Note: the PDK is modified. The flow below ran on ASAP7 with modified .lib files, in which the cells' delays, pin capacitances and power were randomly rescaled. The results are therefore not those of the original ASAP7. The other PDK files (.lef, .gds, wire RC) are unchanged.

$ cat config.mk
export PLATFORM = asap7
export DESIGN_NAME = alu_mul_seq_flat
export DESIGN_NICKNAME = d
export VERILOG_FILES = /design/src/rtl/alu_mul_seq_pkg.sv /design/src/rtl/alu_mul_seq_if.sv /design/src/rtl/alu_mul_seq.sv /design/src/flat_wrapper.sv
export SDC_FILE = /design/constraint.sdc
export NUM_CORES = 1
export LEC_CHECK = 0
export BUFFER_PORTS_ARGS = -buffer_cell BUFx2_ASAP7_75t_R
export CAP_MARGIN = 15
export CORE_UTILIZATION = 55
export CORNER = WC
export CTS_CLUSTER_SIZE = 20
export DETAILED_ROUTE_END_ITERATION = 8
export HOLD_SLACK_MARGIN = 15.0
export PLACE_DENSITY = 0.83
export SYNTH_ARGS = -nofsm -noshare
export SYNTH_HDL_FRONTEND = slang
export SYNTH_SLANG_ARGS = --single-unit
export TNS_END_PERCENT = 100
export WC_NLDM_LIB_FILES = /design/modified/asap7sc7p5t_AO_RVT_SS_nldm_211120.lib /design/modified/asap7sc7p5t_INVBUF_RVT_SS_nldm_220122.lib /design/modified/asap7sc7p5t_OA_RVT_SS_nldm_211120.lib /design/modified/asap7sc7p5t_SIMPLE_RVT_SS_nldm_211120.lib /design/modified/asap7sc7p5t_SEQ_RVT_SS_nldm_220123.lib
$ cat constraint.sdc
# times in ps, capacitances in fF
create_clock -name clk -period 680 [get_ports clk]
set_clock_uncertainty 15 [all_clocks]
set_input_delay 136 -clock clk [delete_from_list [all_inputs] [get_ports clk]]
set_output_delay 136 -clock clk [all_outputs]
set_load 2 [all_outputs]
$ cat src/rtl/alu_mul_seq_pkg.sv
// Shared definitions for the sequential multiplier and the ALU decoder.
package alu_mul_seq_pkg;

    // Operand width is tied to the shared ALU; only 8 is supported.
    localparam int unsigned WIDTH = 8;
    // Iteration counter width, $clog2(WIDTH).
    localparam int unsigned CNT_W = 3;
    // Product width.
    localparam int unsigned PROD_W = 2 * WIDTH;

    // ALU function codes, common to the ALU decoder and its requesters.
    localparam logic [3:0] FUN_ADD   = 4'b0000;
    localparam logic [3:0] FUN_SUB   = 4'b0001;
    localparam logic [3:0] FUN_AND   = 4'b0010;
    localparam logic [3:0] FUN_OR    = 4'b0011;
    localparam logic [3:0] FUN_UNARY = 4'b0100;
    localparam logic [3:0] FUN_CARRY = 4'b0101;

    // Sequencer states.
    typedef enum logic [1:0] {
        StIdle = 2'b00,
        StRun  = 2'b01,
        StDone = 2'b10
    } state_e;

    // Unsigned carry-out of an add, rebuilt from the operand MSBs and the sum MSB.
    // The ALU's own cout is sign-extended and cannot be used for this.
    function automatic logic add_carry(input logic a7, input logic b7, input logic sum7);
        return (a7 & b7) | ((a7 | b7) & ~sum7);
    endfunction

endpackage

$ cat src/rtl/alu_mul_seq_if.sv
// Shared-ALU borrow port: request/grant plus operand, function and result buses.
interface alu_mul_seq_if;
    import alu_mul_seq_pkg::*;

    logic             alu_req;
    logic             alu_gnt;
    logic [3:0]       alu_fun_o;
    logic [WIDTH-1:0] alu_a_o;
    logic [WIDTH-1:0] alu_b_o;
    logic [WIDTH-1:0] alu_out_i;

    // Requester side (the multiplier).
    modport master (
        output alu_req,
        output alu_fun_o,
        output alu_a_o,
        output alu_b_o,
        input  alu_gnt,
        input  alu_out_i
    );

    // Execute-stage side: arbitrates and returns the ALU result.
    modport slave (
        input  alu_req,
        input  alu_fun_o,
        input  alu_a_o,
        input  alu_b_o,
        output alu_gnt,
        output alu_out_i
    );

endinterface

$ cat src/rtl/alu_mul_seq.sv
// Unsigned 8x8->16 shift-and-add multiplier that borrows the shared ALU for every add.
module alu_mul_seq
    import alu_mul_seq_pkg::*;
(
    input  logic                clk,
    input  logic                reset,
    input  logic                start,
    input  logic [WIDTH-1:0]    op_a,
    input  logic [WIDTH-1:0]    op_b,
    alu_mul_seq_if.master       alu_bus,
    output logic                busy,
    output logic                stall_o,
    output logic                done,
    output logic [PROD_W-1:0]   product,
    output logic                prod_zero
);

    localparam logic [CNT_W-1:0] LastIter = CNT_W'(WIDTH - 1);

    state_e             state_q, state_d;
    logic [CNT_W-1:0]   cnt_q, cnt_d;
    logic [WIDTH-1:0]   mcand_q, mcand_d;
    logic [WIDTH-1:0]   acc_hi_q, acc_hi_d;
    logic [WIDTH-1:0]   acc_lo_q, acc_lo_d;
    logic [PROD_W-1:0]  product_q, product_d;
    logic               prod_zero_q, prod_zero_d;

    // An add is pending whenever the current multiplier bit is 1.
    logic add_bit;
    // The current iteration completes this cycle.
    logic advance;
    logic add_cout;

    assign add_bit  = acc_lo_q[0];
    assign advance  = (state_q == StRun) && (!add_bit || alu_bus.alu_gnt);
    assign add_cout = add_carry(acc_hi_q[WIDTH-1], mcand_q[WIDTH-1], alu_bus.alu_out_i[WIDTH-1]);

    // State register, synchronous active-low reset.
    always_ff @(posedge clk) begin
        if (!reset) begin
            state_q <= StIdle;
        end else begin
            state_q <= state_d;
        end
    end

    // Next-state logic.
    always_comb begin
        state_d = state_q;
        unique case (state_q)
            StIdle: begin
                if (start) begin
                    state_d = StRun;
                end
            end
            StRun: begin
                if (advance && (cnt_q == LastIter)) begin
                    state_d = StDone;
                end
            end
            StDone: begin
                state_d = StIdle;
            end
            default: begin
                state_d = StIdle;
            end
        endcase
    end

    // Datapath registers; reset aborts any multiply in flight.
    always_ff @(posedge clk) begin
        if (!reset) begin
            cnt_q       <= '0;
            mcand_q     <= '0;
            acc_hi_q    <= '0;
            acc_lo_q    <= '0;
            product_q   <= '0;
            prod_zero_q <= 1'b0;
        end else begin
            cnt_q       <= cnt_d;
            mcand_q     <= mcand_d;
            acc_hi_q    <= acc_hi_d;
            acc_lo_q    <= acc_lo_d;
            product_q   <= product_d;
            prod_zero_q <= prod_zero_d;
        end
    end

    // Datapath next-state: operand capture, shift/add iterations, product capture.
    always_comb begin
        cnt_d       = cnt_q;
        mcand_d     = mcand_q;
        acc_hi_d    = acc_hi_q;
        acc_lo_d    = acc_lo_q;
        product_d   = product_q;
        prod_zero_d = prod_zero_q;

        if ((state_q == StIdle) && start) begin
            mcand_d  = op_a;
            acc_hi_d = '0;
            acc_lo_d = op_b;
            cnt_d    = '0;
        end

        if (advance) begin
            if (add_bit) begin
                {acc_hi_d, acc_lo_d} = {add_cout, alu_bus.alu_out_i, acc_lo_q[WIDTH-1:1]};
            end else begin
                {acc_hi_d, acc_lo_d} = {1'b0, acc_hi_q, acc_lo_q[WIDTH-1:1]};
            end
            cnt_d = cnt_q + CNT_W'(1);
        end

        // Product is registered on the way into DONE so it is valid alongside done.
        if ((state_q == StRun) && (state_d == StDone)) begin
            product_d   = {acc_hi_d, acc_lo_d};
            prod_zero_d = ({acc_hi_d, acc_lo_d} == '0);
        end
    end

    // Outputs; the ALU bus depends only on state and registers, never on alu_gnt.
    always_comb begin
        alu_bus.alu_req   = 1'b0;
        alu_bus.alu_fun_o = 4'b0000;
        alu_bus.alu_a_o   = '0;
        alu_bus.alu_b_o   = '0;
        busy              = 1'b0;
        done              = 1'b0;

        unique case (state_q)
            StRun: begin
                busy = 1'b1;
                if (add_bit) begin
                    alu_bus.alu_req   = 1'b1;
                    alu_bus.alu_fun_o = FUN_ADD;
                    alu_bus.alu_a_o   = acc_hi_q;
                    alu_bus.alu_b_o   = mcand_q;
                end
            end
            StDone: begin
                done = 1'b1;
            end
            default: begin
            end
        endcase
    end

    assign stall_o   = busy;
    assign product   = product_q;
    assign prod_zero = prod_zero_q;

endmodule

$ cat src/flat_wrapper.sv
// flat-port wrapper written by rule: the top's interface ports become plain ports
module alu_mul_seq_flat import alu_mul_seq_pkg::*;
  (clk, reset, start, op_a, op_b, busy, stall_o, done, product, prod_zero, alu_bus_alu_req, alu_bus_alu_fun_o, alu_bus_alu_a_o, alu_bus_alu_b_o, alu_bus_alu_gnt, alu_bus_alu_out_i);
  alu_mul_seq_if alu_bus_i ();
  input  logic clk;
  input  logic reset;
  input  logic start;
  input  logic [WIDTH-1:0] op_a;
  input  logic [WIDTH-1:0] op_b;
  output logic busy;
  output logic stall_o;
  output logic done;
  output logic [PROD_W-1:0] product;
  output logic prod_zero;
  output wire logic [$bits(alu_bus_i.alu_req)-1:0] alu_bus_alu_req;
  output wire logic [$bits(alu_bus_i.alu_fun_o)-1:0] alu_bus_alu_fun_o;
  output wire logic [$bits(alu_bus_i.alu_a_o)-1:0] alu_bus_alu_a_o;
  output wire logic [$bits(alu_bus_i.alu_b_o)-1:0] alu_bus_alu_b_o;
  input wire logic [$bits(alu_bus_i.alu_gnt)-1:0] alu_bus_alu_gnt;
  input wire logic [$bits(alu_bus_i.alu_out_i)-1:0] alu_bus_alu_out_i;
  assign alu_bus_alu_req = alu_bus_i.alu_req;
  assign alu_bus_alu_fun_o = alu_bus_i.alu_fun_o;
  assign alu_bus_alu_a_o = alu_bus_i.alu_a_o;
  assign alu_bus_alu_b_o = alu_bus_i.alu_b_o;
  assign alu_bus_i.alu_gnt = alu_bus_alu_gnt;
  assign alu_bus_i.alu_out_i = alu_bus_alu_out_i;
  alu_mul_seq u_core (.clk(clk), .reset(reset), .start(start), .op_a(op_a), .op_b(op_b), .alu_bus(alu_bus_i), .busy(busy), .stall_o(stall_o), .done(done), .product(product), .prod_zero(prod_zero));
endmodule
$ cat asap7_excerpts/config.mk
# From asap7/config.mk (excerpt)
# A value set with ?= is a default, which the design's own settings replace.
export DONT_USE_CELLS          = *x1p*_ASAP7* *xp*_ASAP7*
export DONT_USE_CELLS          += SDF* ICG*
export PLACE_DENSITY ?= 0.60
export MIN_ROUTING_LAYER       ?= M2
export MIN_CLK_ROUTING_LAYER   ?= M4
export MAX_ROUTING_LAYER       ?= M7
$ cat asap7_excerpts/tech.lef
# From asap7/lef/asap7_tech_1x_201209.lef (excerpt)
LAYER M2
  TYPE ROUTING ;
  DIRECTION HORIZONTAL ;
  WIDTH 0.018 ;
  PITCH 0.045 0.036 ;
END M2
LAYER M3
  TYPE ROUTING ;
  DIRECTION VERTICAL ;
  PITCH 0.036 ;
  WIDTH 0.018 ;
END M3
LAYER M4
  TYPE ROUTING ;
  DIRECTION HORIZONTAL ;
  PITCH 0.048 ;
  WIDTH 0.024 ;
END M4
LAYER M5
  TYPE ROUTING ;
  DIRECTION VERTICAL ;
  PITCH 0.048 ;
  WIDTH 0.024 ;
END M5
LAYER M6
  TYPE ROUTING ;
  DIRECTION HORIZONTAL ;
  PITCH 0.064 ;
  WIDTH 0.032 ;
END M6
LAYER M7
  TYPE ROUTING ;
  DIRECTION VERTICAL ;
  PITCH 0.064 ;
  WIDTH 0.032 ;
  TYPE ROUTING ;
  DIRECTION VERTICAL ;
END M7
# From asap7/lef/asap7sc7p5t_28_R_1x_220121a.lef (excerpt)
SITE asap7sc7p5t
  CLASS CORE ;
  SIZE 0.054 BY 0.270 ;
END asap7sc7p5t
$ cat asap7_excerpts/setRC.tcl
# From asap7/setRC.tcl (excerpt)
# kohm/um and fF/um, for estimates until the routed wires are extracted.
set_layer_rc -layer M2 -resistance 4.62311E-02 -capacitance 1.84542E-01
set_layer_rc -layer M3 -resistance 3.63251E-02 -capacitance 1.53955E-01
set_layer_rc -layer M4 -resistance 2.03083E-02 -capacitance 1.89434E-01
set_layer_rc -layer M5 -resistance 1.93005E-02 -capacitance 1.71593E-01
set_layer_rc -layer M6 -resistance 1.18619E-02 -capacitance 1.76146E-01
set_layer_rc -layer M7 -resistance 1.25311E-02 -capacitance 1.47030E-01
set_wire_rc -signal -resistance 3.23151E-02 -capacitance 1.73323E-01
set_wire_rc -clock -resistance 5.13971E-02 -capacitance 1.44549E-01
$ cat asap7_excerpts/modified/cells.lib
/* modified .lib: these are not the original PDK's values */
/* An excerpt, not the whole library; the values are the modified ones that the flow read. It holds,
   for a selection of cell families, the type with the most instances after synthesis (run 1). It
   also covers part of the worst setup path after layout (run 1). Some of that path's arcs have
   their delay table, with only the index points near the path's slews and loads. Further tables are
   examples, with their first few index points only. All files have the units and conditions of the
   first. Other cells, attributes and tables are omitted. */
/* /design/modified/asap7sc7p5t_AO_RVT_SS_nldm_211120.lib (modified) */
library (asap7sc7p5t_AO_RVT_SS_nldm_211120) {
  delay_model : table_lookup;
  capacitive_load_unit (1,ff);
  leakage_power_unit : "1pW";
  time_unit : "1ps";
  voltage_unit : "1V";
  nom_voltage : 0.63;
  lu_table_template (delay_template_7x7_x1) {
    variable_1 : input_net_transition;
    variable_2 : total_output_net_capacitance;
  }
  cell (AO32x1_ASAP7_75t_R) {
    area : 0.11664;
    leakage_power () {
      value : 2131.54;
    }
    pin (Y) {
      direction : output;
      function : "(A1 * A2 * A3) + (B1 * B2)";
      max_capacitance : 46.08;
      timing () {
        related_pin : "A1";
        timing_sense : positive_unate;
        timing_type : combinational;
        cell_rise (delay_template_7x7_x1) {
          index_1 ("5, 10");
          index_2 ("0.72, 1.44");
          values ( \
            "17.5091, 20.6913", \
            "18.2457, 21.4361" \
          );
        }
      }
    }
    pin (A1) {
      direction : input;
      capacitance : 0.373582;
      rise_capacitance : 0.371285;
      fall_capacitance : 0.373582;
    }
    pin (A2) {
      direction : input;
      capacitance : 0.306283;
      rise_capacitance : 0.306283;
      fall_capacitance : 0.304138;
    }
    pin (A3) {
      direction : input;
      capacitance : 0.344923;
      rise_capacitance : 0.344923;
      fall_capacitance : 0.341867;
    }
    pin (B1) {
      direction : input;
      capacitance : 0.332314;
      rise_capacitance : 0.332314;
      fall_capacitance : 0.332126;
    }
    pin (B2) {
      direction : input;
      capacitance : 0.298475;
      rise_capacitance : 0.298475;
      fall_capacitance : 0.295123;
    }
  }
}
/* /design/modified/asap7sc7p5t_INVBUF_RVT_SS_nldm_220122.lib (modified) */
library (asap7sc7p5t_INVBUF_RVT_SS_nldm_211120) {
  lu_table_template (delay_template_7x7_x1) {
    variable_1 : input_net_transition;
    variable_2 : total_output_net_capacitance;
  }
  power_lut_template (power_template_7x7_x1) {
    variable_1 : input_transition_time;
    variable_2 : total_output_net_capacitance;
  }
  cell (BUFx2_ASAP7_75t_R) {
    area : 0.0729;
    leakage_power () {
      value : 2545.97;
    }
    pin (Y) {
      direction : output;
      function : "A";
      max_capacitance : 92.16;
      timing () {
        related_pin : "A";
        timing_sense : positive_unate;
        timing_type : combinational;
        cell_fall (delay_template_7x7_x1) {
          index_1 ("20, 40, 80");
          index_2 ("1.44, 2.88");
          values ( \
            "29.333, 33.4702", \
            "35.5904, 39.7345", \
            "45.4666, 49.8854" \
          );
        }
      }
      internal_power () {
        related_pin : "A";
        rise_power (power_template_7x7_x1) {
          index_1 ("5, 10, 20");
          index_2 ("1.44, 2.88");
          values ( \
            "0.154735, 0.161783", \
            "0.152596, 0.159408", \
            "0.14789, 0.153662" \
          );
        }
      }
    }
    pin (A) {
      direction : input;
      capacitance : 0.430525;
      rise_capacitance : 0.430525;
      fall_capacitance : 0.430419;
    }
  }
  cell (INVx1_ASAP7_75t_R) {
    area : 0.04374;
    leakage_power () {
      value : 615.227;
    }
    pin (Y) {
      direction : output;
      function : "!A";
      max_capacitance : 46.08;
      timing () {
        related_pin : "A";
        timing_sense : negative_unate;
        timing_type : combinational;
        cell_rise (delay_template_7x7_x1) {
          index_1 ("80, 160");
          index_2 ("0.72, 1.44, 2.88");
          values ( \
            "26.4626, 35.6415, 49.4248", \
            "34.6601, 47.3824, 66.6415" \
          );
        }
      }
    }
    pin (A) {
      direction : input;
      capacitance : 0.572978;
      rise_capacitance : 0.572978;
      fall_capacitance : 0.572331;
    }
  }
}
/* /design/modified/asap7sc7p5t_OA_RVT_SS_nldm_211120.lib (modified) */
library (asap7sc7p5t_OA_RVT_SS_nldm_211120) {
  lu_table_template (delay_template_7x7_x1) {
    variable_1 : input_net_transition;
    variable_2 : total_output_net_capacitance;
  }
  power_lut_template (power_template_7x7_x1) {
    variable_1 : input_transition_time;
    variable_2 : total_output_net_capacitance;
  }
  cell (OA211x2_ASAP7_75t_R) {
    area : 0.11664;
    leakage_power () {
      value : 2761.01;
    }
    pin (Y) {
      direction : output;
      function : "(A1 * B * C) + (A2 * B * C)";
      max_capacitance : 92.16;
      timing () {
        related_pin : "A1";
        timing_sense : positive_unate;
        timing_type : combinational;
        cell_rise (delay_template_7x7_x1) {
          index_1 ("5, 10");
          index_2 ("1.44, 2.88");
          values ( \
            "23.457, 27.5022", \
            "24.3173, 28.3525" \
          );
        }
      }
      internal_power () {
        related_pin : "C";
        when : "(!A1 * A2 * B)";
        rise_power (power_template_7x7_x1) {
          index_1 ("5, 10");
          index_2 ("1.44, 2.88, 5.76");
          values ( \
            "0.175929, 0.180539, 0.187094", \
            "0.175102, 0.179726, 0.186342" \
          );
        }
      }
    }
    pin (A1) {
      direction : input;
      capacitance : 0.352964;
      rise_capacitance : 0.351042;
      fall_capacitance : 0.352964;
    }
    pin (A2) {
      direction : input;
      capacitance : 0.375494;
      rise_capacitance : 0.375494;
      fall_capacitance : 0.375143;
    }
    pin (B) {
      direction : input;
      capacitance : 0.284655;
      rise_capacitance : 0.284655;
      fall_capacitance : 0.280749;
    }
    pin (C) {
      direction : input;
      capacitance : 0.292622;
      rise_capacitance : 0.292622;
      fall_capacitance : 0.28725;
    }
  }
}
/* /design/modified/asap7sc7p5t_SIMPLE_RVT_SS_nldm_211120.lib (modified) */
library (asap7sc7p5t_SIMPLE_RVT_SS_nldm_211120) {
  lu_table_template (delay_template_7x7_x1) {
    variable_1 : input_net_transition;
    variable_2 : total_output_net_capacitance;
  }
  cell (AND2x2_ASAP7_75t_R) {
    area : 0.08748;
    leakage_power () {
      value : 2823.07;
    }
    pin (Y) {
      direction : output;
      function : "(A * B)";
      max_capacitance : 92.16;
      timing () {
        related_pin : "A";
        timing_sense : positive_unate;
        timing_type : combinational;
        cell_rise (delay_template_7x7_x1) {
          index_1 ("5, 10, 20");
          index_2 ("1.44, 2.88");
          values ( \
            "16.999, 20.4074", \
            "17.8556, 21.2624", \
            "19.4293, 22.8254" \
          );
        }
      }
    }
    pin (A) {
      direction : input;
      capacitance : 0.487771;
      rise_capacitance : 0.487771;
      fall_capacitance : 0.476498;
    }
    pin (B) {
      direction : input;
      capacitance : 0.534523;
      rise_capacitance : 0.533978;
      fall_capacitance : 0.534523;
    }
  }
  cell (MAJx2_ASAP7_75t_R) {
    area : 0.13122;
    leakage_power () {
      value : 3013.53;
    }
    pin (Y) {
      direction : output;
      function : "(A * B) + (A * C) + (B * C)";
      max_capacitance : 92.16;
      timing () {
        related_pin : "A";
        timing_sense : positive_unate;
        timing_type : combinational;
        cell_rise (delay_template_7x7_x1) {
          index_1 ("5, 10");
          index_2 ("1.44, 2.88, 5.76");
          values ( \
            "17.4405, 20.6797, 26.2891", \
            "18.2795, 21.5097, 27.1259" \
          );
        }
      }
    }
    pin (A) {
      direction : input;
      capacitance : 0.46138;
      rise_capacitance : 0.461143;
      fall_capacitance : 0.46138;
    }
    pin (B) {
      direction : input;
      capacitance : 0.868371;
      rise_capacitance : 0.861399;
      fall_capacitance : 0.868371;
    }
    pin (C) {
      direction : input;
      capacitance : 0.732575;
      rise_capacitance : 0.732575;
      fall_capacitance : 0.731159;
    }
  }
  cell (NAND2x1_ASAP7_75t_R) {
    area : 0.08748;
    leakage_power () {
      value : 1162.69;
    }
    pin (Y) {
      direction : output;
      function : "(!A) + (!B)";
      max_capacitance : 46.08;
      timing () {
        related_pin : "A";
        timing_sense : negative_unate;
        timing_type : combinational;
        cell_rise (delay_template_7x7_x1) {
          index_1 ("5, 10, 20");
          index_2 ("0.72, 1.44, 2.88");
          values ( \
            "11.3222, 14.9123, 21.9412", \
            "12.5658, 16.1867, 23.2448", \
            "15.2416, 18.8406, 25.8989" \
          );
        }
      }
    }
    pin (A) {
      direction : input;
      capacitance : 0.776915;
      rise_capacitance : 0.776915;
      fall_capacitance : 0.749633;
    }
    pin (B) {
      direction : input;
      capacitance : 0.776533;
      rise_capacitance : 0.776456;
      fall_capacitance : 0.776533;
    }
  }
  cell (NOR2x1_ASAP7_75t_R) {
    area : 0.08748;
    leakage_power () {
      value : 1866.49;
    }
    pin (Y) {
      direction : output;
      function : "(!A * !B)";
      max_capacitance : 46.08;
      timing () {
        related_pin : "B";
        timing_sense : negative_unate;
        timing_type : combinational;
        cell_fall (delay_template_7x7_x1) {
          index_1 ("160, 320");
          index_2 ("0.72, 1.44");
          values ( \
            "29.2134, 36.8088", \
            "40.8465, 51.1519" \
          );
        }
      }
    }
    pin (A) {
      direction : input;
      capacitance : 1.07183;
      rise_capacitance : 1.04092;
      fall_capacitance : 1.07183;
    }
    pin (B) {
      direction : input;
      capacitance : 1.08945;
      rise_capacitance : 1.08945;
      fall_capacitance : 1.08748;
    }
  }
  cell (OR3x1_ASAP7_75t_R) {
    area : 0.08748;
    leakage_power () {
      value : 1285.86;
    }
    pin (Y) {
      direction : output;
      function : "(A) + (B) + (C)";
      max_capacitance : 46.08;
      timing () {
        related_pin : "A";
        timing_sense : positive_unate;
        timing_type : combinational;
        cell_rise (delay_template_7x7_x1) {
          index_1 ("40, 80, 160");
          index_2 ("11.52, 23.04, 46.08");
          values ( \
            "80.7081, 140.279, 259.409", \
            "86.7494, 146.328, 265.469", \
            "94.8721, 154.557, 273.725" \
          );
        }
      }
    }
    pin (A) {
      direction : input;
      capacitance : 0.571146;
      rise_capacitance : 0.571146;
      fall_capacitance : 0.570377;
    }
    pin (B) {
      direction : input;
      capacitance : 0.531339;
      rise_capacitance : 0.524481;
      fall_capacitance : 0.531339;
    }
    pin (C) {
      direction : input;
      capacitance : 0.531881;
      rise_capacitance : 0.52259;
      fall_capacitance : 0.531881;
    }
  }
  cell (TIELOx1_ASAP7_75t_R) {
    area : 0.04374;
    leakage_power () {
      value : 2.46685;
    }
    pin (L) {
      direction : output;
      function : "0";
    }
  }
}
/* /design/modified/asap7sc7p5t_SEQ_RVT_SS_nldm_220123.lib (modified) */
library (asap7sc7p5t_SEQ_RVT_SS_nldm_220123) {
  lu_table_template (delay_template_7x7) {
    variable_1 : input_net_transition;
    variable_2 : total_output_net_capacitance;
  }
  power_lut_template (passive_power_template_7x1) {
    variable_1 : input_transition_time;
  }
  cell (DFFHQNx1_ASAP7_75t_R) {
    area : 0.2916;
    leakage_power () {
      value : 4501.98;
    }
    pin (QN) {
      direction : output;
      function : "IQN";
      max_capacitance : 46.08;
      timing () {
        related_pin : "CLK";
        timing_sense : non_unate;
        timing_type : rising_edge;
        cell_fall (delay_template_7x7) {
          index_1 ("40, 80");
          index_2 ("2.88, 5.76, 11.52");
          values ( \
            "80.021, 94.8847, 119.217", \
            "88.3085, 103.171, 127.511" \
          );
        }
      }
    }
    pin (CLK) {
      direction : input;
      capacitance : 0.535966;
      rise_capacitance : 0.53588;
      fall_capacitance : 0.535966;
      internal_power () {
        when : "(!D * !QN)";
        fall_power (passive_power_template_7x1) {
          index_1 ("5, 10");
          values ( \
            "0.451302, 0.449199" \
          );
        }
      }
    }
    pin (D) {
      direction : input;
      capacitance : 0.629671;
      rise_capacitance : 0.629671;
      fall_capacitance : 0.622388;
    }
    ff (IQN,IQNN) {
      clocked_on : "CLK";
      next_state : "!D";
    }
  }
}
The following results are with the modified .lib, not the original.
# After elaboration in Yosys (flattened, before gate mapping)
# Index checks and enable logic that the tools add are counted.
# word_totals
register_bits	46
inputBits	28
out_inout_bits	41
# classes
add_sub_neg	1
n_eq_ne	4
n_mux	19
bitwise	5
n_reduce_logical	9
# op_table
cell	n
two-way mux 8 bit	10
zero test 16 bit	1
two-way mux 3 bit	2
== test 2 bit, second input constant	2
logical AND 1 bit	4
two-way mux 1 bit	4
two-way mux 2 bit	2
one-hot mux 2 bit (2 select lines)	1
adder 3 x 1 -> 3 bit, second input constant	1
== test 3 bit, second input constant	1
bitwise AND 1 bit	2
== test 2 x 1 -> 1 bit, second input constant	1
zero test 2 bit	1
OR 1 bit	2
nonzero test 2 bit	1
zero test 1 bit	1
logical OR 1 bit	1
inverter 1 bit	1

# Logic depth before layout (Yosys ltp)
# Gate-level depths: netlist (run 1).
# logic_depth
depth_word	8
ltp_mapped	8
depth_no_buf	6

# Least setup slack after synthesis (run 1)
# OpenSTA, ideal clock, no wires.
# synth_path
path_type	reg2out
from	register u_core.state_q[1]
to	output alu_bus_alu_a_o[0]
arrival_ps	273.2
required_time_ps	529.0
slack_ps	255.8
path_stages_with_launch	8
path_cell_list	DFFHQNx1 > BUFx3 > BUFx3 > INVx1 > OR3x1 > BUFx2 > BUFx3 > NOR2x1
# synth_via
elab_chain_cells	2
# synth_lines
item	line	text
from (decl)	alu_mul_seq.sv:20	state_e state_q, state_d;
from (signal assigned)	alu_mul_seq.sv:41	state_q <= StIdle;
from (signal assigned)	alu_mul_seq.sv:43	state_q <= state_d;
== test 2 x 1 -> 1 bit	alu_mul_seq.sv:130	unique case (state_q)
two-way mux 8 bit	alu_mul_seq.sv:130	
to (decl)	flat_wrapper.sv:17	output wire logic [$bits(alu_bus_i.alu_a_o)-1:0] alu_bus_alu_a_o;
# No other way between the ends.

# Worst setup path in the final report (run 1)
# layout_path
from	register u_core.state_q[1]
to	output alu_bus_alu_a_o[1]
# Same word-level chain as after synthesis.

# Use of the excerpt's cells after synthesis (run 1)
# synth_cell_usage
lib_cell	n	area_um2
DFFHQNx1	46	13.414
BUFx2	42	3.062
NAND2x1	33	2.887
INVx1	29	1.268
OA211x2	28	3.266
NOR2x1	25	2.187
AND2x2	18	1.575
AO32x1	9	1.050
OR3x1	5	0.437
MAJx2	1	0.131
TIELOx1	1	0.044
types not in the excerpt (22)	65	7.173
total	302	36.494

# Cell delays on the worst setup path of the routed design (run 1)
# Extracted parasitics: loads include the wires, and delays are computed at the effective capacitance, not at the whole load.
# layout_launch
path_type	reg2out
launch_clk_at_ps	74.4
# layout_path_arcs
lib_cell	arc	edge_in_out	input_wire_delay_ps	input_transition_ps	fanout	load_fF	arc_delay_ps
DFFHQNx1	CLK to QN	rise to fall	0.0	64.0	15	9.19	113.4
INVx1	A to Y	fall to rise	1.9	94.0	2	1.19	34.2
OR3x1	A to Y	rise to rise	0.1	41.5	17	19.77	120.9
NOR2x1	B to Y	rise to fall	5.5	245.3	1	0.61	34.1
BUFx2	A to Y	fall to fall	0.1	36.8	1	2.14	36.5
# layout_capture
arrival_ps	421.2
required_time_ps	529.0
slack_ps	107.8

The following results are with the modified .lib, not the original.
==> results of run 1 <==
[state kept, by name (all words and copies together), names as in the netlist]
| signal | cells |
|---|---|
| u_core.acc_hi_q | 8 |
| u_core.acc_lo_q | 8 |
| u_core.cnt_q | 3 |
| u_core.mcand_q | 8 |
| u_core.prod_zero | 1 |
| u_core.product | 16 |
| u_core.state_q | 2 |
[final cells by class]
| type | instances | share of cell area, % |
|---|---|---|
| repair buffers | 66 | 12.28 |
| tie cells | 4 | 0.4440 |
| well taps | 58 | 4.292 |
| multi-input cells | 172 | 43.88 |
| clock inverters | 3 | 0.5919 |
| clock buffers | 5 | 0.9249 |
| flip-flops and latches | 46 | 34.04 |
| inverters | 31 | 3.552 |
[stage by stage]
step | setup WS [ps] | hold WS, ps
final | 107.8 | 49.73
after global routing | 87.10 | 52.85
after CTS | 107.0 | 50.16
after detailed placement | 197.9 | 55.69
after global placement | 204.7 | 54.21
after floorplan | 255.8 | 51.50
[layer usage]
metal | up-vias | GRT usage, % | share of wire [%]
M1 | 1014 | - | -
M2 | 1278 | 18.00 | 36
M3 | 172 | 15.20 | 45
M4 | 48 | 2.839 | 12
M5 | 0 | 4.100 | 7.3
M6 | 0 | 0 | 0
M7 | - | 0 | 0
[worst paths after layout]
kind	from	to	slack (ps)	cells past startpoint
worst max register to register	u_core.acc_lo_q[0]$_SDFF_PN0_	u_core.product[4]$_SDFFE_PN0P_	275	5
worst min register to register	u_core.acc_lo_q[4]$_SDFF_PN0_	u_core.acc_lo_q[3]$_SDFF_PN0_	50	2
worst max-delay path	u_core.state_q[1]$_SDFF_PN0_	alu_bus_alu_a_o[1]	108	4
worst min-delay path	u_core.acc_lo_q[4]$_SDFF_PN0_	u_core.acc_lo_q[3]$_SDFF_PN0_	50	2
[cell families (layout without fill, tap and decap cells)]
logic type	Yosys count	after routing	share of synthesized area, %
and+or+nand+nor	106	106	26.81
buffers and inverters	83	105	15.74
AOI/OAI and AO/OA	65	65	20.22
DFF	46	46	36.76
adders and majority gates	1	1	0.3596
other	1	4	0.1199
[critical path, stage by stage (launching register included)]
cell and delay (ps):
DFFHQNx1 113, INVx1 34, OR3x1 121, NOR2x1 34, BUFx2 37
[power breakdown]
part           internal, mW  switching, mW  total (mW)
combinational        0.0129         0.0115      0.0248
clock               0.00888         0.0232      0.0321
sequential           0.0663        0.00258      0.0690
[Yosys cell counts, drive strengths merged]
cell type,count,area share (%)
AND3,10,2.4
NAND2,33,7.9
NOR3,1,0.44
AO22,2,0.76
OR3,5,1.2
OA211,28,8.9
AO32,9,2.9
OR4,2,0.56
INV,31,3.8
OAI21,4,1.3
OA22,1,0.40
MAJ,1,0.36
NOR2,26,6.4
OR2,6,1.8
AO21,9,2.2
AOI21,2,0.64
TIELO,1,0.12
NAND3,2,0.88
OR5,3,0.96
OA21,7,2.0
BUF,52,12
AND2,18,4.3
OAI22,3,1.2
DFFHQN,46,37
==> flow_metrics.tcl, run 1 <==
set metrics [dict create \
    setup_viol 0 \
    fill_cells 340 \
    route.m4.wl_um 80 \
    fin_crit_sh_pct 84.15 \
    tightest_slew_ps 245.3 \
    yosys_warnings 1 \
    grt_pass1_vias 2392 \
    cts.sinks 46 \
    cts.repair.resized 0 \
    report.final.slew_viol_count 0 \
    fin_crit_ps 572.2 \
    clock_latency_ps 76 \
    holdBufCountCts 0 \
    yosys_register_bits 46 \
    wl_m3_um 301 \
    tns_ps 0 \
    drtAntennaViolNets 0 \
    area_delta_synth_final_pct 7.990 \
    status "finished clean" \
    final_common_cell "BUFx2" \
    cts_root_buffer "BUFx2" \
    instances_no_fill 385 \
    max-cap-violations 0 \
    vias 2512 \
    die_area_um2 102.9 \
    clk_pin_slew_ps 64 \
    grt-ovfl-total 0 \
    ir_drop_mv 1.041 \
    wl_m2_um 239 \
    coreArea_um2 63.42 \
    critPathMaxFanout 17 \
    die-height_um 10.15 \
    ff_latch_area_um2 13.41 \
    drt-pass1-iter-count 3 \
    clk_path_buf_depth 2 \
    drive_above_1_share_pct 42.51 \
    clock.fmax_mhz 1748 \
    fin_area_um2 39.41 \
    cellPowerDensity_mw_per_mm2 3195 \
    io_buffers 64 \
    place.gp.congestion 0.5096 \
    worst_setup_path_start_kind "register" \
    synth_area_um2 36.49 \
    ys_types 33 \
    post-route-util_pct 62.14 \
    multiInputGateArea_um2 17.29 \
    grt_max_degree 43 \
    critPathKind "reg -> out" \
    arrival_ps 421 \
    grt_usage_pct 8.161 \
    grt_pass1_wl_mm 1.067 \
    nets 354 \
    power.total_mw 0.1259 \
    h-tree-depth 2 \
    end_kind "output pin" \
    finalHoldViolCount 0 \
    io_pins 69 \
    required_ps 529 \
    first_iter_violations 47 \
    dpl.cell_count 377 \
    seq_area_frac_synth_pct 36.76 \
    cts_buffers 5 \
    dpl-instance-area_um2 38.81 \
    leakage_nw 662.0 \
    drc 0 \
    hpwlAfterDp_um 510.3 \
    num_rows 29 \
    max-slew-margin-rel_pct 23.34 \
    die_x_um 10.15 \
    diodes 0 \
    vias_per_cell 6.525 \
    post-cts-setup-buffers 0 \
    syn_inst 302 \
    hp-class "reg -> reg" \
    drt-wirelength-per-cell_um 1.743 \
    tritoncts "built" \
    initial_core_util_pct 57.54 \
    syn_area_per_cell_um2 0.1208 \
    rsz0062_at_grt "no" \
    drt_wl_total_um 671 \
    final_cell_mix "BUFx2 (69), DFFHQNx1 (46), NAND2x1 (33)" \
]
Note: power is estimated with default switching activity, not from simulation.
==> inputs of run 2 (changes only) <==
- ABC_AREA: default -> 1
- CORE_UTILIZATION: 55 -> 50
- PLACE_DENSITY: 0.83 -> 0.79
- clock period: 680 -> 495 ps (I/O delays scaled with it)
The following results are with the modified .lib, not the original.
==> run 2 against run 1 <==
Clock power is 35% higher. Routed wire length grew 10%. Critical path type unchanged. Worst setup slack worse by 56 ps. Critical path depth unchanged. Core utilization shrank 5.2 points. First-iteration DRC count decreased by 30%. Flip-flop and latch count unchanged. Cell area grew 9.9%. Synthesized cell count rose by 7.3%.
==> flow_metrics.tcl, run 2 <==
set metrics [dict create \
    p_int_mw 0.1186 \
    tritoncts "built" \
    initial_core_util_pct 51.73 \
    yosys_register_bits 46 \
    synth.most_common_cell "DFFHQNx1" \
    power_frac_clock_pct 25.4 \
    place.gp.congestion 0.5318 \
    drt_wl_total_um 740 \
    syn_inst 324 \
    die-height_um 10.87 \
    die_x_um 10.87 \
    drive_above_1_share_pct 35.26 \
    dpl-instance-area_um2 42.72 \
    synth.top_cell.area_share_pct 34.10 \
    yosysTopAreaCell "DFFHQNx1" \
    coreArea_um2 76.05 \
    yosys_most_used_dff "DFFHQNx1" \
    clk_path_buf_depth 2 \
    die_area_um2 118.1 \
    r2r_cells 9 \
    grt_max_degree 31 \
    cts_buffers 5 \
    end_kind "output pin" \
    p_seq_share_pct 54.3 \
    clk_pin_slew_ps 64 \
    ys_types 27 \
    yosys.area_share.simple_pct 17.64 \
    drt-pass1-iter-count 3 \
    finalHoldViolCount 0 \
    diodes 0 \
    cts.repair.resized 0 \
    num_rows 32 \
    cts.sinks 46 \
    grt-ovfl-total 0 \
    dpl.cell_count 419 \
    worst_setup_path_start_kind "register" \
    vias_per_cell 6.368 \
    drt-wirelength-per-cell_um 1.733 \
    drc 0 \
    post-cts-setup-buffers 0 \
    grt_pass1_wl_mm 1.225 \
    fin_crit_sh_pct 89.59 \
    largest_reg_flops 16 \
    tns_ps 0 \
    clock.fmax_mhz 2255 \
    critPathKind "reg -> out" \
    leakage_nw 728.1 \
    hp-class "in -> reg" \
    synth-compound-area-share_pct 32.84 \
    tightest_slew_ps 195.0 \
    arrival_ps 329 \
    ir_drop_mv 1.553 \
    swShare_pct 29.90 \
    synth_area_um2 39.34 \
    ys_top_cells_by_area "DFFHQNx1 (34%), AOI21x1 (10%), OA21x2 (6.2%)" \
    nets 390 \
    io_pins 69 \
    rsz0062_at_grt "no" \
    synth_xor_area_share_pct 0 \
    final_cell_mix "BUFx2 (69), DFFHQNx1 (46), INVx1 (44)" \
    cellPowerDensity_mw_per_mm2 3930 \
    fin_crit_ps 443.5 \
    setup_viol 0 \
    cts_root_buffer "BUFx2" \
    instances_no_fill 427 \
    max-slew-margin-rel_pct 39.05 \
    synth_commonest_cells "DFFHQNx1 (46), INVx1 (45), AOI21x1 (34), AND3x1 (27)" \
    max-cap-violations 0 \
    required_ps 381 \
    cp_slowest_cell "DFFHQNx1" \
    first_iter_violations 33 \
    grt_pass1_vias 2654 \
    drtAntennaViolNets 0 \
    whs_path_depth 3 \
    grt_usage_pct 7.833 \
    report.final.slew_viol_count 0 \
    pwr-share-comb_pct 20.3 \
    yosys_warnings 1 \
    synthArstFlopShare_pct 0 \
    critical_path.max_stage_delay_ps 121 \
    post-route-util_pct 56.94 \
    clock_latency_ps 74 \
    vias 2719 \
    h-tree-depth 2 \
    area_delta_synth_final_pct 10.08 \
    holdBufCountCts 0 \
    hpwlAfterDp_um 554.9 \
    power.total_mw 0.1702 \
    final_common_cell "BUFx2" \
    status "finished clean" \
    seq_area_frac_synth_pct 34.10 \
    critPathMaxFanout 29 \
    power_switching_mw 0.05088 \
    fin_area_um2 43.30 \
    crit_path_cell_trace "INVx8, AND2x6, AND3x1, BUFx2" \
    synth_adder_area_share_pct 0.3336 \
    synth_comb_area_leader "compound AO/OA/AOI/OAI gates" \
    syn_area_per_cell_um2 0.1214 \
    io_buffers 64 \
]
[run 2: cell count changes after synthesis, moves of 10 or more]
cell     change
AOI21x1     +32
OA211x2     -27
NAND2x1     -25
AND3x1      +17
AO21x1      +17
OA21x2      +17
BUFx2       -16
INVx1       +16
OAI21x1     +10
[run 2: cell families after synthesis]
| logic type | Yosys count |
|---|---|
| adders and majority gates | 1 |
| other | 1 |
| buffers and inverters | 88 |
| DFF | 46 |
| and+or+nand+nor | 76 |
| AOI/OAI and AO/OA | 112 |
[run 2: path summary, 6_finish.rpt]
check	from	to	slack (ps)
max reg2reg	u_core.acc_lo_q[0]$_SDFF_PN0_	u_core.prod_zero$_SDFFE_PN0P_	114
min reg2reg	u_core.acc_lo_q[3]$_SDFF_PN0_	u_core.product[2]$_SDFFE_PN0P_	41
max	u_core.state_q[0]$_SDFF_PN0_	alu_bus_alu_a_o[3]	52
min	op_a[3]	u_core.mcand_q[3]$_SDFFE_PN0P_	38
[run 2: per-layer routing]
metal	wire length, µm	vias to the layer above	share of wire (%)	global-route usage [%]
M3	358	141	48	15.56
M5	32	0	4.3	2.882
M7	0	-	0	0
M2	288	1420	39	17.00
M4	60	46	8.1	2.708
M1	-	1112	-	-
M6	0	0	0	0
[run 2: area by class of cell]
class / count / area (µm²)
clock buffer: 6 / 0.4520
inverter: 48 / 2.260
timing repair buffer: 68 / 5.016
tap: 64 / 1.866
clock inverter: 2 / 0.1312
tie: 4 / 0.1750
fill: 427 / 32.75
sequential: 46 / 13.41
multi-input combinational: 189 / 19.99
[run 2: worst max-delay path: cells and delay by family, from the launching register on]
kind,cells,cell delay [ps]
flip-flops,1,121
buffers and inverters,2,61
AND/OR/NAND/NOR,2,66
[run 2: power by group through the flow]
stage | combinational, mW | sequential (mW) | clock [mW]
after floorplan | 0.0342 | 0.0953 | 0
after global routing | 0.0362 | 0.0927 | 0.0466
after CTS | 0.0345 | 0.0924 | 0.0437
after detailed placement | 0.0343 | 0.0961 | 0
after global placement | 0.0342 | 0.0960 | 0
final | 0.0345 | 0.0924 | 0.0433
[run 2: through the flow]
| step | hold WS [ps] | setup slack, ps |
|---|---|---|
| 2_1_floorplan | 40.49 | 150.8 |
| 3_3_place_gp | 46.49 | 134.1 |
| 3_5_place_dp | 46.05 | 128.3 |
| 4_1_cts | 37.37 | 53.88 |
| 5_1_grt | 32.44 | 40.53 |
| 6_report | 37.55 | 51.53 |
==> inputs of run 3 (changes only) <==
- MAX_ROUTING_LAYER: default -> M5
The following results are with the modified .lib, not the original.
==> run 3 against run 2 <==
Core utilization hardly changed. Critical path depth is the same. Worst setup slack got worse by 5.4 ps. Flip-flop and latch count is the same. Die area did not move. Maximum frequency decreased by 1.2%. Largest power group unchanged.
==> flow_metrics.tcl, run 3 (synthesis results as in run 2) <==
set metrics [dict create \
    status "finished clean" \
    largest_reg_flops 16 \
    area_delta_synth_final_pct 10.12 \
    route.m4.wl_um 57 \
    io_pins 69 \
    rsz0062_at_grt "no" \
    grt_max_degree 31 \
    tns_ps 0 \
    final_common_cell "BUFx2" \
    fill_cells 447 \
    nets 390 \
    crit_family "flip-flops" \
    hpwlAfterDp_um 559.5 \
    report.final.slew_viol_count 0 \
    vias 2751 \
    finalHoldViolCount 0 \
    cellPowerDensity_mw_per_mm2 3971 \
    final_cell_mix "BUFx2 (69), DFFHQNx1 (46), INVx1 (44)" \
    swShare_pct 31.13 \
    max-slew-margin-rel_pct 38.69 \
    critPathMaxFanout 29 \
    wl_m3_um 359 \
    hp-class "in -> reg" \
    clk_pin_slew_ps 70 \
    diodes 0 \
    initial_core_util_pct 51.73 \
    cts.repair.resized 0 \
    multiInputGateArea_um2 19.99 \
    power.total_mw 0.1720 \
    drive_above_1_share_pct 35.26 \
    instances_no_fill 427 \
    critical_path.max_stage_delay_ps 123 \
    drtAntennaViolNets 0 \
    power_frac_clock_pct 26.1 \
    end_kind "output pin" \
    critPathKind "reg -> out" \
    first_iter_violations 62 \
    die_area_um2 118.1 \
    setup_viol 0 \
    clk_path_buf_depth 2 \
    h-tree-depth 2 \
    coreArea_um2 76.05 \
    cts_buffers 5 \
    drt-wirelength-per-cell_um 1.778 \
    grt_pass1_vias 2582 \
    drc 0 \
    place.gp.congestion 0.5950 \
    clock.fmax_mhz 2228 \
    tightest_slew_ps 196.2 \
    cts.sinks 46 \
    tritoncts "built" \
    die-height_um 10.87 \
    dpl.cell_count 419 \
    dpl-instance-area_um2 42.72 \
    drt-pass1-iter-count 2 \
    io_buffers 64 \
    arrival_ps 335 \
    required_ps 381 \
    leakage_nw 727.8 \
    fin_crit_ps 448.8 \
    wl_m2_um 309 \
    critical_path_buf_inv_count 2 \
    fin_crit_sh_pct 90.68 \
    cts_root_buffer "BUFx2" \
    holdBufCountCts 0 \
    ff_latch_area_um2 13.41 \
    ir_drop_mv 1.568 \
    num_rows 32 \
    cp_slowest_cell "DFFHQNx1" \
    clock_latency_ps 77 \
    vias_per_cell 6.443 \
    p_seq_share_pct 53.8 \
    max-cap-violations 0 \
    worst_setup_path_start_kind "register" \
    pwr-share-comb_pct 20.2 \
    die_x_um 10.87 \
    grt_usage_pct 10.14 \
    grt_pass1_wl_mm 1.210 \
    power_switching_mw 0.05355 \
    p_int_mw 0.1177 \
    grt-ovfl-total 0 \
    crit_path_cell_trace "INVx8, AND2x6, AND3x1, BUFx2" \
    post-cts-setup-buffers 0 \
    fin_area_um2 43.32 \
    drt_wl_total_um 759 \
]
-- run 3: cell count changes in the layout (fill, tap and decap cells not counted), sizes merged --
cell and delta:
INV +1, BUF -1
-- run 3: power groups by stage --
stage | clock, mW | sequential [mW] | combinational [mW]
after global placement | 0 | 0.0960 | 0.0341
after detailed placement | 0 | 0.0961 | 0.0344
after global routing | 0.0485 | 0.0927 | 0.0361
after floorplan | 0 | 0.0953 | 0.0342
after CTS | 0.0454 | 0.0924 | 0.0346
final | 0.0449 | 0.0925 | 0.0347
-- run 3: worst min-delay path: stages --
cell    delay (ps)
BUFx2           20
OA21x2          21
OA21x2          13
-- run 3: final timing paths --
| check | slack, ps | cells past startpoint | endpoint | startpoint |
|---|---|---|---|---|
| worst max-delay path | 46 | 4 | alu_bus_alu_a_o[6] | u_core.state_q[0]$_SDFF_PN0_ |
| worst min-delay path | 34 | 3 | u_core.mcand_q[3]$_SDFFE_PN0P_ | op_a[3] |
| worst min register to register | 40 | 1 | u_core.product[2]$_SDFFE_PN0P_ | u_core.acc_lo_q[3]$_SDFF_PN0_ |
| worst max register to register | 119 | 9 | u_core.prod_zero$_SDFFE_PN0P_ | u_core.acc_lo_q[0]$_SDFF_PN0_ |
-- run 3: layer usage --
layer  track usage (%)  part of all wire (%)
M7                   -                     0
M6                   -                     0
M5               2.882                   4.3
M4               2.207                   7.5
M3               15.23                    47
M2               17.69                    41
-- run 3: area by class of cell --
| cell class | instances | area share [%] |
|---|---|---|
| Timing Repair Buffer | 68 | 11.58 |
| Inverter | 48 | 5.217 |
| Multi-Input combinational cell | 189 | 46.15 |
| Tap cell | 64 | 4.308 |
| Clock inverter | 3 | 0.5385 |
| Sequential cell | 46 | 30.97 |
| Clock buffer | 5 | 0.8415 |
| Tie cell | 4 | 0.4039 |
-- run 3: stage by stage --
step           util (%)  setup slack [ps]  hold slack (ps)
2_1_floorplan         -             150.8            40.49
3_3_place_gp      56.17             134.1            46.51
3_5_place_dp      56.17             127.0            46.24
4_1_cts           56.96             50.32            33.71
5_1_grt           56.96             33.42            28.52
6_report          56.96             46.15            33.99
